The PDK used here is ASAP7 with modified .lib files: the timing, capacitance and power values were changed, while the .lef, .gds and wire RC files are unchanged. All results below are for the modified .lib, and differ from what the original PDK gives.

**src/rtl/vector_store_serializer.sv**
```systemverilog
// vector_store_serializer
// Captures one 8-lane vector and writes it to data memory one lane per
// accepted beat, lowest lane first, skipping lanes whose mask bit is clear.
// All outputs come from registers, so no input reaches an output in the
// same cycle.
module vector_store_serializer #(
  parameter int DATA_WIDTH = 32,
  parameter int ADDR_WIDTH = 32,
  parameter int ADDR_STEP  = 4
) (
  input  logic                  clk,
  input  logic                  rst,
  input  logic                  start,
  input  logic [ADDR_WIDTH-1:0] base_addr,
  input  logic [7:0]            lane_mask,
  input  logic [DATA_WIDTH-1:0] lane1,
  input  logic [DATA_WIDTH-1:0] lane2,
  input  logic [DATA_WIDTH-1:0] lane3,
  input  logic [DATA_WIDTH-1:0] lane4,
  input  logic [DATA_WIDTH-1:0] lane5,
  input  logic [DATA_WIDTH-1:0] lane6,
  input  logic [DATA_WIDTH-1:0] lane7,
  input  logic [DATA_WIDTH-1:0] lane8,
  input  logic                  mem_ready,
  output logic                  mem_we,
  output logic [ADDR_WIDTH-1:0] mem_addr,
  output logic [DATA_WIDTH-1:0] mem_wdata,
  output logic                  busy,
  output logic                  done
);

  typedef enum logic [1:0] {
    IDLE = 2'd0,
    SEND = 2'd1,
    DONE = 2'd2
  } state_t;

  state_t                state_q, state_d;
  logic [2:0]            idx_q, idx_d;
  logic [ADDR_WIDTH-1:0] base_q, base_d;
  logic [7:0]            mask_q, mask_d;
  logic [DATA_WIDTH-1:0] lane_q [8];
  logic [DATA_WIDTH-1:0] lane_d [8];
  logic [ADDR_WIDTH-1:0] addr_q, addr_d;
  logic [DATA_WIDTH-1:0] wdata_q, wdata_d;
  logic [DATA_WIDTH-1:0] lane_in [8];
  logic [3:0]            nxt;

  // Lowest set bit of m at position >= from; result is {found, index}.
  // A start position of 8 or more finds nothing.
  function automatic logic [3:0] find_set(input logic [7:0] m,
                                          input logic [3:0] from);
    logic [3:0] r;
    r = 4'b0000;
    for (int k = 7; k >= 0; k--) begin
      if (k >= int'(from) && m[k]) begin
        r = {1'b1, 3'(k)};
      end
    end
    return r;
  endfunction

  // Byte address of a lane; the sum wraps modulo 2^ADDR_WIDTH.
  function automatic logic [ADDR_WIDTH-1:0] lane_addr(
      input logic [ADDR_WIDTH-1:0] base,
      input logic [2:0]            idx);
    logic [ADDR_WIDTH-1:0] off;
    off = ADDR_WIDTH'(idx) * ADDR_WIDTH'(ADDR_STEP);
    return base + off;
  endfunction

  // Gather the discrete lane ports into an indexable array.
  always_comb begin
    lane_in[0] = lane1;
    lane_in[1] = lane2;
    lane_in[2] = lane3;
    lane_in[3] = lane4;
    lane_in[4] = lane5;
    lane_in[5] = lane6;
    lane_in[6] = lane7;
    lane_in[7] = lane8;
  end

  // Next-state logic: capture on start, step through set mask bits on
  // accepted beats, and pre-compute the next beat's address and data.
  always_comb begin
    state_d = state_q;
    idx_d   = idx_q;
    base_d  = base_q;
    mask_d  = mask_q;
    lane_d  = lane_q;
    addr_d  = addr_q;
    wdata_d = wdata_q;
    nxt     = 4'b0000;

    case (state_q)
      IDLE: begin
        if (start) begin
          base_d = base_addr;
          mask_d = lane_mask;
          lane_d = lane_in;
          nxt    = find_set(lane_mask, 4'd0);
          if (nxt[3]) begin
            state_d = SEND;
            idx_d   = nxt[2:0];
            addr_d  = lane_addr(base_addr, nxt[2:0]);
            wdata_d = lane_in[nxt[2:0]];
          end else begin
            // Empty mask: nothing to write, just report completion.
            state_d = DONE;
          end
        end
      end

      SEND: begin
        // Without mem_ready everything holds so the beat stays stable.
        if (mem_ready) begin
          nxt = find_set(mask_q, {1'b0, idx_q} + 4'd1);
          if (nxt[3]) begin
            idx_d   = nxt[2:0];
            addr_d  = lane_addr(base_q, nxt[2:0]);
            wdata_d = lane_q[nxt[2:0]];
          end else begin
            state_d = DONE;
          end
        end
      end

      DONE: begin
        state_d = IDLE;
      end

      default: begin
        state_d = IDLE;
      end
    endcase
  end

  // State and capture registers; reset abandons any store in flight.
  always_ff @(posedge clk) begin
    if (rst) begin
      state_q <= IDLE;
      idx_q   <= 3'd0;
      base_q  <= '0;
      mask_q  <= 8'h00;
      addr_q  <= '0;
      wdata_q <= '0;
      for (int k = 0; k < 8; k++) begin
        lane_q[k] <= '0;
      end
    end else begin
      state_q <= state_d;
      idx_q   <= idx_d;
      base_q  <= base_d;
      mask_q  <= mask_d;
      addr_q  <= addr_d;
      wdata_q <= wdata_d;
      for (int k = 0; k < 8; k++) begin
        lane_q[k] <= lane_d[k];
      end
    end
  end

  assign mem_we    = (state_q == SEND);
  assign busy      = (state_q != IDLE);
  assign done      = (state_q == DONE);
  assign mem_addr  = addr_q;
  assign mem_wdata = wdata_q;

endmodule

```
**config.mk**
```make
export PLATFORM = asap7
export DESIGN_NAME = vector_store_serializer
export DESIGN_NICKNAME = d
export VERILOG_FILES = /design/src/rtl/vector_store_serializer.sv
export SDC_FILE = /design/constraint.sdc
export NUM_CORES = 1
export LEC_CHECK = 0
export BC_NLDM_LIB_FILES = /design/modified/asap7sc7p5t_AO_RVT_FF_nldm_211120.lib /design/modified/asap7sc7p5t_INVBUF_RVT_FF_nldm_220122.lib /design/modified/asap7sc7p5t_OA_RVT_FF_nldm_211120.lib /design/modified/asap7sc7p5t_SIMPLE_RVT_FF_nldm_211120.lib /design/modified/asap7sc7p5t_SEQ_RVT_FF_nldm_220123.lib
export BUFFER_PORTS_ARGS = -buffer_cell BUFx2_ASAP7_75t_R
export CAP_MARGIN = 20
export CORE_UTILIZATION = 24
export CORNER = BC
export CTS_CLUSTER_DIAMETER = 30
export DETAILED_ROUTE_END_ITERATION = 12
export SETUP_SLACK_MARGIN = 30.0
export SYNTH_ARGS = -nofsm -noshare
export SYNTH_HDL_FRONTEND = slang
export SYNTH_SLANG_ARGS = --single-unit
export TNS_END_PERCENT = 20
```
**constraint.sdc**
```tcl
# times in ps, capacitances in fF
create_clock -name clk -period 1110 [get_ports clk]
set_clock_uncertainty 15 [all_clocks]
set_input_delay 111 -clock clk [delete_from_list [all_inputs] [get_ports clk]]
set_output_delay 111 -clock clk [all_outputs]
set_load 1 [all_outputs]
```
**asap7_excerpts/config.mk**
```make
# From asap7/config.mk (excerpt)
# A value set with ?= is a default, which the design's own settings replace.
export DONT_USE_CELLS          = *x1p*_ASAP7* *xp*_ASAP7*
export DONT_USE_CELLS          += SDF* ICG*
export MIN_ROUTING_LAYER       ?= M2
export MIN_CLK_ROUTING_LAYER   ?= M4
export MAX_ROUTING_LAYER       ?= M7
```
**asap7_excerpts/tech.lef**
```lef
# From asap7/lef/asap7_tech_1x_201209.lef (excerpt)
LAYER M1
  TYPE ROUTING ;
  DIRECTION VERTICAL ;
  PITCH 0.036 ;
  WIDTH 0.018 ;
END M1
LAYER M2
  TYPE ROUTING ;
  DIRECTION HORIZONTAL ;
  WIDTH 0.018 ;
  PITCH 0.045 0.036 ;
END M2
LAYER M3
  TYPE ROUTING ;
  DIRECTION VERTICAL ;
  PITCH 0.036 ;
  WIDTH 0.018 ;
END M3
LAYER M4
  TYPE ROUTING ;
  DIRECTION HORIZONTAL ;
  PITCH 0.048 ;
  WIDTH 0.024 ;
END M4
LAYER M5
  TYPE ROUTING ;
  DIRECTION VERTICAL ;
  PITCH 0.048 ;
  WIDTH 0.024 ;
END M5
LAYER M6
  TYPE ROUTING ;
  DIRECTION HORIZONTAL ;
  PITCH 0.064 ;
  WIDTH 0.032 ;
END M6
LAYER M7
  TYPE ROUTING ;
  DIRECTION VERTICAL ;
  PITCH 0.064 ;
  WIDTH 0.032 ;
  TYPE ROUTING ;
  DIRECTION VERTICAL ;
END M7
# From asap7/lef/asap7sc7p5t_28_R_1x_220121a.lef (excerpt)
SITE asap7sc7p5t
  CLASS CORE ;
  SIZE 0.054 BY 0.270 ;
END asap7sc7p5t
```
**asap7_excerpts/setRC.tcl**
```tcl
# From asap7/setRC.tcl (excerpt)
# Resistance in kohm and capacitance in fF, per um of wire. Final timing uses extracted values instead.
set_layer_rc -layer M2 -resistance 4.62311E-02 -capacitance 1.84542E-01
set_layer_rc -layer M3 -resistance 3.63251E-02 -capacitance 1.53955E-01
set_layer_rc -layer M4 -resistance 2.03083E-02 -capacitance 1.89434E-01
set_layer_rc -layer M5 -resistance 1.93005E-02 -capacitance 1.71593E-01
set_layer_rc -layer M6 -resistance 1.18619E-02 -capacitance 1.76146E-01
set_layer_rc -layer M7 -resistance 1.25311E-02 -capacitance 1.47030E-01
set_wire_rc -signal -resistance 3.23151E-02 -capacitance 1.73323E-01
set_wire_rc -clock -resistance 5.13971E-02 -capacitance 1.44549E-01
```
**asap7_excerpts/modified/cells.lib**
```liberty
/* Modified .lib (not the original ASAP7 values) */
/* Excerpt of the modified library that the flow read. Cells: for some kinds of gate, the type with
   the most total area after synthesis. Some cells of the worst setup path after layout are
   included. Some of that path's arcs have their delay table, with only the index points near the
   path's slews and loads. Where several tables fit an arc's edges, the slowest sets its delay;
   tables that set no delay on this path are left out. The other tables are samples, cut to their
   first index points. All files have the units and conditions of the first. Everything else is left
   out. */
/* /design/modified/asap7sc7p5t_AO_RVT_FF_nldm_211120.lib (modified) */
library (asap7sc7p5t_AO_RVT_FF_nldm_211120) {
  delay_model : table_lookup;
  capacitive_load_unit (1,ff);
  leakage_power_unit : "1pW";
  time_unit : "1ps";
  voltage_unit : "1V";
  nom_voltage : 0.77;
  lu_table_template (delay_template_7x7_x1) {
    variable_1 : input_net_transition;
    variable_2 : total_output_net_capacitance;
  }
  cell (AO21x1_ASAP7_75t_R) {
    area : 0.08748;
    pin (Y) {
      direction : output;
      function : "(A1 * A2) + (B)";
      timing () {
        related_pin : "B";
        timing_sense : positive_unate;
        timing_type : combinational;
        when : "(!A1 * !A2)";
        cell_rise (delay_template_7x7_x1) {
          index_1 ("40, 80, 160, 320");
          index_2 ("0.72, 1.44, 2.88");
          values ( \
            "21.7906, 24.4954, 29.5859", \
            "26.4204, 29.1851, 34.2498", \
            "31.9238, 34.8681, 39.9965", \
            "37.5777, 40.9078, 46.3262" \
          );
        }
      }
    }
    pin (A1) {
      direction : input;
      capacitance : 0.694409;
    }
    pin (A2) {
      direction : input;
      capacitance : 0.710274;
    }
    pin (B) {
      direction : input;
      capacitance : 0.710599;
    }
  }
  cell (AO221x1_ASAP7_75t_R) {
    area : 0.1458;
    leakage_power () {
      value : 164.584;
    }
    pin (Y) {
      direction : output;
      function : "(A1 * A2) + (B1 * B2) + (C)";
    }
    pin (A1) {
      direction : input;
      capacitance : 0.587326;
    }
    pin (A2) {
      direction : input;
      capacitance : 0.549037;
    }
    pin (B1) {
      direction : input;
      capacitance : 0.638887;
    }
    pin (B2) {
      direction : input;
      capacitance : 0.602096;
    }
    pin (C) {
      direction : input;
      capacitance : 0.598541;
    }
  }
}
/* /design/modified/asap7sc7p5t_INVBUF_RVT_FF_nldm_220122.lib (modified) */
library (asap7sc7p5t_INVBUF_RVT_FF_nldm_211120) {
  lu_table_template (delay_template_7x7_x1) {
    variable_1 : input_net_transition;
    variable_2 : total_output_net_capacitance;
  }
  cell (BUFx2_ASAP7_75t_R) {
    area : 0.0729;
    leakage_power () {
      value : 186.134;
    }
    pin (Y) {
      direction : output;
      function : "A";
    }
    pin (A) {
      direction : input;
      capacitance : 0.605894;
    }
  }
  cell (BUFx3_ASAP7_75t_R) {
    area : 0.08748;
    pin (Y) {
      direction : output;
      function : "A";
      timing () {
        related_pin : "A";
        timing_sense : positive_unate;
        timing_type : combinational;
        cell_fall (delay_template_7x7_x1) {
          index_1 ("80, 160, 320");
          index_2 ("23.04, 46.08, 92.16");
          values ( \
            "68.169, 94.1769, 145.722", \
            "82.2098, 108.039, 159.665", \
            "102.973, 128.844, 180.495" \
          );
        }
      }
    }
    pin (A) {
      direction : input;
      capacitance : 0.728189;
    }
  }
  cell (INVx1_ASAP7_75t_R) {
    area : 0.04374;
    leakage_power () {
      value : 49.9028;
    }
    pin (Y) {
      direction : output;
      function : "!A";
      timing () {
        related_pin : "A";
        timing_sense : negative_unate;
        timing_type : combinational;
        cell_rise (delay_template_7x7_x1) {
          index_1 ("5, 10, 20");
          index_2 ("0.72, 1.44, 2.88");
          values ( \
            "5.71435, 7.88715, 12.1418", \
            "7.34051, 9.73738, 13.9729", \
            "9.64184, 12.8256, 17.8425" \
          );
        }
      }
    }
    pin (A) {
      direction : input;
      capacitance : 0.970877;
    }
  }
}
/* /design/modified/asap7sc7p5t_OA_RVT_FF_nldm_211120.lib (modified) */
library (asap7sc7p5t_OA_RVT_FF_nldm_211120) {
  lu_table_template (delay_template_7x7_x1) {
    variable_1 : input_net_transition;
    variable_2 : total_output_net_capacitance;
  }
  power_lut_template (power_template_7x7_x1) {
    variable_1 : input_transition_time;
    variable_2 : total_output_net_capacitance;
  }
  cell (OA211x2_ASAP7_75t_R) {
    area : 0.11664;
    leakage_power () {
      value : 173.595;
    }
    pin (Y) {
      direction : output;
      function : "(A1 * B * C) + (A2 * B * C)";
      timing () {
        related_pin : "C";
        timing_sense : positive_unate;
        timing_type : combinational;
        when : "(A1 * A2 * B)";
        cell_fall (delay_template_7x7_x1) {
          index_1 ("40, 80");
          index_2 ("1.44, 2.88");
          values ( \
            "38.6555, 41.5509", \
            "50.5939, 53.6745" \
          );
        }
      }
      internal_power () {
        related_pin : "C";
        when : "(!A1 * A2 * B)";
        rise_power (power_template_7x7_x1) {
          index_1 ("5, 10, 20");
          index_2 ("1.44, 2.88, 5.76");
          values ( \
            "0.384575, 0.394628, 0.410102", \
            "0.381009, 0.390722, 0.406329", \
            "0.376582, 0.384788, 0.389574" \
          );
        }
      }
    }
    pin (A1) {
      direction : input;
      capacitance : 0.735986;
    }
    pin (A2) {
      direction : input;
      capacitance : 0.77577;
    }
    pin (B) {
      direction : input;
      capacitance : 0.594343;
    }
    pin (C) {
      direction : input;
      capacitance : 0.608275;
    }
  }
}
/* /design/modified/asap7sc7p5t_SIMPLE_RVT_FF_nldm_211120.lib (modified) */
library (asap7sc7p5t_SIMPLE_RVT_FF_nldm_250407) {
  lu_table_template (delay_template_7x7) {
    variable_1 : input_net_transition;
    variable_2 : total_output_net_capacitance;
  }
  power_lut_template (power_template_7x7) {
    variable_1 : input_transition_time;
    variable_2 : total_output_net_capacitance;
  }
  cell (AND2x2_ASAP7_75t_R) {
    area : 0.08748;
    cell_leakage_power : 127.031;
    leakage_power () {
      value : 127.031;
    }
    pin (Y) {
      direction : output;
      function : "(A * B)";
      timing () {
        related_pin : "B";
        timing_sense : positive_unate;
        timing_type : combinational;
        cell_fall (delay_template_7x7) {
          index_1 ("20, 40, 80, 160");
          index_2 ("23.04, 46.08");
          values ( \
            "63.4162, 100.961", \
            "70.5964, 108.14", \
            "80.8818, 118.398", \
            "95.695, 133.151" \
          );
        }
      }
    }
    pin (A) {
      direction : input;
      capacitance : 0.672977;
    }
    pin (B) {
      direction : input;
      capacitance : 0.686643;
    }
  }
  cell (FAx1_ASAP7_75t_R) {
    area : 0.20412;
    cell_leakage_power : 354.849;
    leakage_power () {
      value : 354.849;
    }
    pin (CON) {
      direction : output;
      function : "(!A * !B) + (!A * !CI) + (!B * !CI)";
      timing () {
        related_pin : "A";
        timing_sense : negative_unate;
        timing_type : combinational;
        cell_rise (delay_template_7x7) {
          index_1 ("5, 10, 20");
          index_2 ("0.72, 1.44");
          values ( \
            "13.9056, 17.6477", \
            "15.2464, 19.0011", \
            "17.699, 21.4535" \
          );
        }
      }
    }
    pin (SN) {
      direction : output;
      function : "(A * B * !CI) + (A * !B * CI) + (!A * B * CI) + (!A * !B * !CI)";
    }
    pin (A) {
      direction : input;
      capacitance : 2.34977;
    }
    pin (B) {
      direction : input;
      capacitance : 2.57828;
    }
    pin (CI) {
      direction : input;
      capacitance : 1.89898;
    }
  }
  cell (NAND2x1_ASAP7_75t_R) {
    area : 0.08748;
    cell_leakage_power : 138.013;
    leakage_power () {
      value : 138.013;
    }
    pin (Y) {
      direction : output;
      function : "(!A) + (!B)";
      timing () {
        related_pin : "B";
        timing_sense : negative_unate;
        timing_type : combinational;
        cell_rise (delay_template_7x7) {
          index_1 ("80, 160, 320");
          index_2 ("2.88, 5.76");
          values ( \
            "39.8895, 55.5277", \
            "54.8532, 75.4341", \
            "77.3869, 104.678" \
          );
        }
      }
      internal_power () {
        related_pin : "B";
        rise_power (power_template_7x7) {
          index_1 ("5, 10, 20");
          index_2 ("0.72, 1.44");
          values ( \
            "0.33669, 0.368111", \
            "0.307081, 0.334342", \
            "0.296613, 0.312922" \
          );
        }
      }
    }
    pin (A) {
      direction : input;
      capacitance : 1.52136;
    }
    pin (B) {
      direction : input;
      capacitance : 1.52358;
    }
  }
  cell (NOR2x1_ASAP7_75t_R) {
    area : 0.08748;
    cell_leakage_power : 69.7268;
    leakage_power () {
      value : 69.7268;
    }
    pin (Y) {
      direction : output;
      function : "(!A * !B)";
      timing () {
        related_pin : "A";
        timing_sense : negative_unate;
        timing_type : combinational;
        cell_rise (delay_template_7x7) {
          index_1 ("5, 10, 20");
          index_2 ("0.72, 1.44");
          values ( \
            "10.0907, 12.9001", \
            "11.9032, 14.8023", \
            "14.2383, 17.6948" \
          );
        }
      }
    }
    pin (A) {
      direction : input;
      capacitance : 1.22017;
    }
    pin (B) {
      direction : input;
      capacitance : 1.23669;
    }
  }
  cell (OR3x1_ASAP7_75t_R) {
    area : 0.08748;
    cell_leakage_power : 163.087;
    leakage_power () {
      value : 163.087;
    }
    pin (Y) {
      direction : output;
      function : "(A) + (B) + (C)";
    }
    pin (A) {
      direction : input;
      capacitance : 0.647158;
    }
    pin (B) {
      direction : input;
      capacitance : 0.607055;
    }
    pin (C) {
      direction : input;
      capacitance : 0.639805;
    }
  }
  cell (OR4x1_ASAP7_75t_R) {
    area : 0.10206;
    pin (Y) {
      direction : output;
      function : "(A) + (B) + (C) + (D)";
      timing () {
        related_pin : "D";
        timing_sense : positive_unate;
        timing_type : combinational;
        cell_fall (delay_template_7x7) {
          index_1 ("10, 20, 40, 80");
          index_2 ("0.72, 1.44, 2.88, 5.76");
          values ( \
            "49.1294, 54.5068, 63.2995, 78.1153", \
            "51.946, 57.3381, 66.1305, 80.9194", \
            "56.3902, 61.8968, 70.816, 85.7311", \
            "62.7598, 68.4126, 77.5545, 92.7916" \
          );
        }
      }
    }
    pin (A) {
      direction : input;
      capacitance : 0.650361;
    }
    pin (B) {
      direction : input;
      capacitance : 0.607509;
    }
    pin (C) {
      direction : input;
      capacitance : 0.606211;
    }
    pin (D) {
      direction : input;
      capacitance : 0.624139;
    }
  }
  cell (XNOR2x2_ASAP7_75t_R) {
    area : 0.16038;
    cell_leakage_power : 385.913;
    leakage_power () {
      value : 385.913;
    }
    pin (Y) {
      direction : output;
      function : "(A * B) + (!A * !B)";
      timing () {
        related_pin : "A";
        timing_sense : non_unate;
        timing_type : combinational;
        cell_rise (delay_template_7x7) {
          index_1 ("5, 10, 20");
          index_2 ("1.44, 2.88");
          values ( \
            "28.6147, 31.7437", \
            "30.2092, 33.3456", \
            "32.9998, 36.1323" \
          );
        }
      }
    }
    pin (A) {
      direction : input;
      capacitance : 1.47185;
    }
    pin (B) {
      direction : input;
      capacitance : 1.3795;
    }
  }
}
/* /design/modified/asap7sc7p5t_SEQ_RVT_FF_nldm_220123.lib (modified) */
library (asap7sc7p5t_SEQ_RVT_FF_nldm_220123) {
  lu_table_template (delay_template_7x7) {
    variable_1 : input_net_transition;
    variable_2 : total_output_net_capacitance;
  }
  power_lut_template (passive_power_template_7x1) {
    variable_1 : input_transition_time;
  }
  cell (DFFHQNx1_ASAP7_75t_R) {
    area : 0.2916;
    leakage_power () {
      value : 278.791;
    }
    pin (QN) {
      direction : output;
      function : "IQN";
      timing () {
        related_pin : "CLK";
        timing_sense : non_unate;
        timing_type : rising_edge;
        cell_fall (delay_template_7x7) {
          index_1 ("10, 20, 40");
          index_2 ("5.76, 11.52, 23.04");
          values ( \
            "55.0712, 70.7199, 99.63", \
            "57.9468, 73.6276, 102.507", \
            "62.1017, 77.7715, 106.665" \
          );
        }
      }
    }
    pin (CLK) {
      direction : input;
      capacitance : 0.600311;
      internal_power () {
        when : "(!D * !QN)";
        fall_power (passive_power_template_7x1) {
          index_1 ("5, 10, 20");
          values ( \
            "0.992716, 0.984703, 0.977571" \
          );
        }
      }
    }
    pin (D) {
      direction : input;
      capacitance : 0.714552;
    }
    ff (IQN,IQNN) {
      clocked_on : "CLK";
      next_state : "!D";
    }
  }
}
```
(results with the modified .lib)
=== Use of the excerpt's cells after synthesis ===
{| class="wikitable"
|+ Cells by type
! cell !! number !! area of all instances (um^2)
|-
| DFFHQNx1 || 364 || 106.142
|-
| OA211x2 || 412 || 48.056
|-
| NAND2x1 || 406 || 35.517
|-
| AO221x1 || 134 || 19.537
|-
| BUFx2 || 244 || 17.788
|-
| AND2x2 || 142 || 12.422
|-
| AO21x1 || 134 || 11.722
|-
| OR3x1 || 63 || 5.511
|-
| INVx1 || 92 || 4.024
|-
| XNOR2x2 || 24 || 3.849
|-
| OR4x1 || 17 || 1.735
|-
| NOR2x1 || 14 || 1.225
|-
| BUFx3 || 7 || 0.612
|-
| FAx1 || 2 || 0.408
|-
| types not in the excerpt (26) || 305 || 34.963
|-
| total || 2,360 || 303.512
|}

=== Worst setup path after layout, arc by arc ===
Extracted parasitics: loads include the wires, and delays are computed at the effective capacitance, not at the whole load.

* Path kind: flip-flop to flip-flop
* Clock arrival at the launching flip-flop: 110.7 ps

{| class="wikitable"
|+ Arc by arc
! cell !! pins !! transitions !! wire delay to the input (ps) !! input slew (ps) !! load capacitance (fF) !! cell delay (ps) !! arrival at the output (ps)
|-
| DFFHQNx1 || CLK to QN || rise to fall || 0.0 || 21.0 || 9.27 || 67.1 || 177.9
|-
| OA211x2 || C to Y || fall to fall || 1.0 || 61.4 || 0.83 || 43.8 || 222.6
|-
| AO21x1 || B to Y || fall to fall || 0.1 || 10.6 || 3.48 || 30.4 || 253.1
|-
| OR4x1 || D to Y || fall to fall || 0.4 || 27.5 || 2.46 || 65.1 || 318.5
|-
| AO32x1 || B1 to Y || fall to fall || 0.5 || 36.9 || 8.43 || 64.0 || 383.0
|-
| AND2x2 || B to Y || fall to fall || 1.4 || 62.6 || 26.40 || 76.4 || 460.7
|-
| BUFx3 || A to Y || fall to fall || 9.6 || 110.3 || 51.04 || 91.3 || 561.6
|-
| NAND2x1 || B to Y || fall to rise || 19.8 || 155.4 || 4.55 || 65.5 || 646.9
|-
| AO21x1 || B to Y || rise to rise || 0.6 || 81.1 || 0.67 || 26.3 || 673.8
|-
| OA211x2 || B to Y || rise to rise || 0.0 || 10.8 || 0.76 || 19.6 || 693.4
|}

* Arrival: 693.5 ps
* Data required time: 1,196.5 ps
* Path slack: 503.1 ps

(results with the modified .lib)
==> impl_results.md <==
- Worst path slowest cell: BUFx3
- Post-CTS setup buffer count: 0
- Yosys top cell by area: DFFHQNx1
- Core Footprint: 1260 um^2
- TritonCTS Sinks: 364
- Vias in the first global route: 21791
- Status: finished, final reports clean
- Post-Syn Nets: 2662
- Synth Area per Inst: 0.129 um^2
- PortBufs: 366
- Critical path capture point type: flop
- DR vias: 24890
- Fin Setup TNS: 0 ps
- ANT nets after route: 0
- Routed WL: 10400 um
- GRT Overall Usage: 0.0850
- Max-Cap Viols: 0
- Logic pwr share: 0.398
- Setup violators final: 0
- WP data arrival: 693 ps
- Die Ht: 37.6 um
- Largest net degree at the start of global routing: 114
- Most common cell in the netlist: OA211x2
- Leak: 0.380 uW
- Worst setup path class: reg2reg
- Synth warnings: 1
- Chip width: 37.6 um
- Min Clock Period, post-route: 607 ps
- Htree depth: 1
- Top cells by area, synth: DFFHQNx1 (35%), OA211x2 (16%), NAND2x1 (12%), AO221x1 (6.4%), BUFx2 (5.9%)
- Synth Cell Area: 304 um^2
- Post-synth cell types: 40
- Multi-input gate area: 175 um^2
- DRT iter0 DRCs: 701
- Hold Vio Cnt, Final: 0
- Period utilisation layout: 0.547
- Max stage delay on crit path: 91 ps
- RSZ-0062 raised after global routing: no
- Worst-Skew Late Latency: 114 ps
- VDD IR max: 1.60 mV
- Hold Crit Class: in2reg
- Area Growth Syn to Fin: 11.1%
- Setup WS pre-CTS: 444 ps
- Io pins: 367
- CTS tree: built
- Post-synthesis sequential area ratio: 0.350
- Sequential share of power: 0.393
- Final Wtd Congestion: 0.558
- Cell Rows: 131
- Cell internal pwr: 1500 uW
- Remaining DRCs: 0
- Psw: 657 uW
- WP data required: 1197 ps
- PnR worst setup slack: 503 ps
- Overflow after GRT: 0
- Cell Pwr Density: 6390 nW/um^2
- Layout fillers: 5626
- CTS Buf Count: 22
- Max FO, Critical Path: 39
- Initial Utilization: 0.242
- Root Buffer: BUFx8
- Synthesized instance count: 2360
- Slew Viols, Final: 0
- Worst slew pin tran: 288 ps
- Synth top area share: 0.350
- Synth Register Bits: 364
- Post-DP HPWL: 7130 um
- Rel. slew slack: 0.101
- Worst setup SP type: flop
- CTS Buffer Depth: 3
- Antenna cells: 0
- Via density: 8.55
- First-pass GRT wire length: 14500 um
- Clk pwr share: 0.209
- Detailed Routing Iterations Pass 1: 4
- Achievable frequency: 1650 MHz
- Most used DFF post-synth: DFFHQNx1
- Most frequent cells after synthesis: OA211x2 (412), NAND2x1 (406), DFFHQNx1 (364)
- Asr flop ratio synth: 0
- Fin nets: 2869
- Sw frac: 0.305
- Worst path cell trace: OA211x2 > AO21x1 > OR4x1 > AO32x1 > AND2x2 > BUFx3 > NAND2x1 > AO21x1 > OA211x2
- Wire per inst: 3.59 um
- Clk slew on worst S/H paths: 22 ps
- Total die area: 1410 um^2
- Reg area: 106 um^2
- Fraction of layout cells with a size suffix above 1: 0.440
==> metrics by stage <==
step	cell area, um^2	util	cells	hold slack [ps]	power [uW]
floorplan	304	-	2360	32.2	1560
global placement	325	0.259	2839	33.7	1720
detailed placement	326	0.259	2840	33.5	1720
CTS	336	0.268	2904	0.00114	2150
global route	337	0.268	2910	0.165	2200
finish	337	0.268	2910	8.19	2150
==> registers in the layout, indices dropped and copies added (netlist names) <==
register / cells
mem_addr: 32
state_q: 2
idx_q: 3
lane_q: 256
mem_wdata: 32
base_q: 32
mask_q: 7
==> cell type report <==
type,count,area share
clock buffers,34,0.0251
repair buffers,437,0.0994
multi-input cells,1648,0.519
inverters,94,0.0125
well taps,328,0.0284
flip-flops and latches,364,0.315
clock inverters,5,0.00108
==> worst max-delay path, delay by kind of cell (launching register included) <==
kind,cells,cell delay (ps)
AO/OA/AOI/OAI,5,184
AND/OR/NAND/NOR,3,207
flip-flops,1,67
buffers and inverters,1,91
==> layout by cell type, fill, tap and decap left out, types with 11 or more instances in the layout <==
master,synthesis,final
OA211x2,412,412
NAND2x1,406,403
BUFx2,244,400
DFFHQNx1,364,364
AND2x2,142,142
AO221x1,134,134
AO21x1,134,132
INVx1,92,90
OR3x1,63,61
AND3x1,59,59
AOI21x1,46,46
OAI21x1,42,42
AO32x1,35,35
BUFx3,7,29
OA21x2,27,27
XNOR2x2,24,24
BUFx16f,0,24
AND4x1,19,19
XOR2x2,18,18
OR4x1,17,17
OR2x2,14,14
NOR2x1,14,11
==> kinds of logic (layout without fill, tap and decap cells) <==
family,count (synthesis),in the layout,share of synthesized area
compound gates,849,849,0.329
fa+ha+maj,3,3,0.00178
flops,364,364,0.350
buf+inv,348,570,0.0757
xor+xnor,42,42,0.0222
simple gates,754,754,0.222
==> power by group through the flow <==
stage | Combinational, uW | Sequential [uW] | Clock, uW
4_1_cts | 847 | 847 | 454
3_5_place_dp | 843 | 872 | 0
3_3_place_gp | 843 | 873 | 0
6_report | 857 | 847 | 450
5_1_grt | 885 | 851 | 468
2_1_floorplan | 696 | 863 | 0
==> path summary, 6_finish.rpt <==
kind | end | startpoint | slack (ps) | cells after the start
hold / removal | lane_q[33] | lane7[1] | 8 | 2
setup reg to reg | mem_addr[11] | idx_q[2] | 503 | 9
setup / recovery | mem_addr[11] | idx_q[2] | 503 | 9
hold reg to reg | mem_addr[0] | mem_addr[0] | 34 | 1
==> timing repair <==
item	CTS	global route
hold endpoints to repair	25	5
hold buffers	25	5
gates resized for setup	0	0
==> layer usage <==
metal	wire [um]	global-route usage
M2	3960	0.192
M3	4820	0.166
M4	1110	0.0297
M5	554	0.0278
M6	1	0
M7	3	0
(Power assumes the default switching activity.)
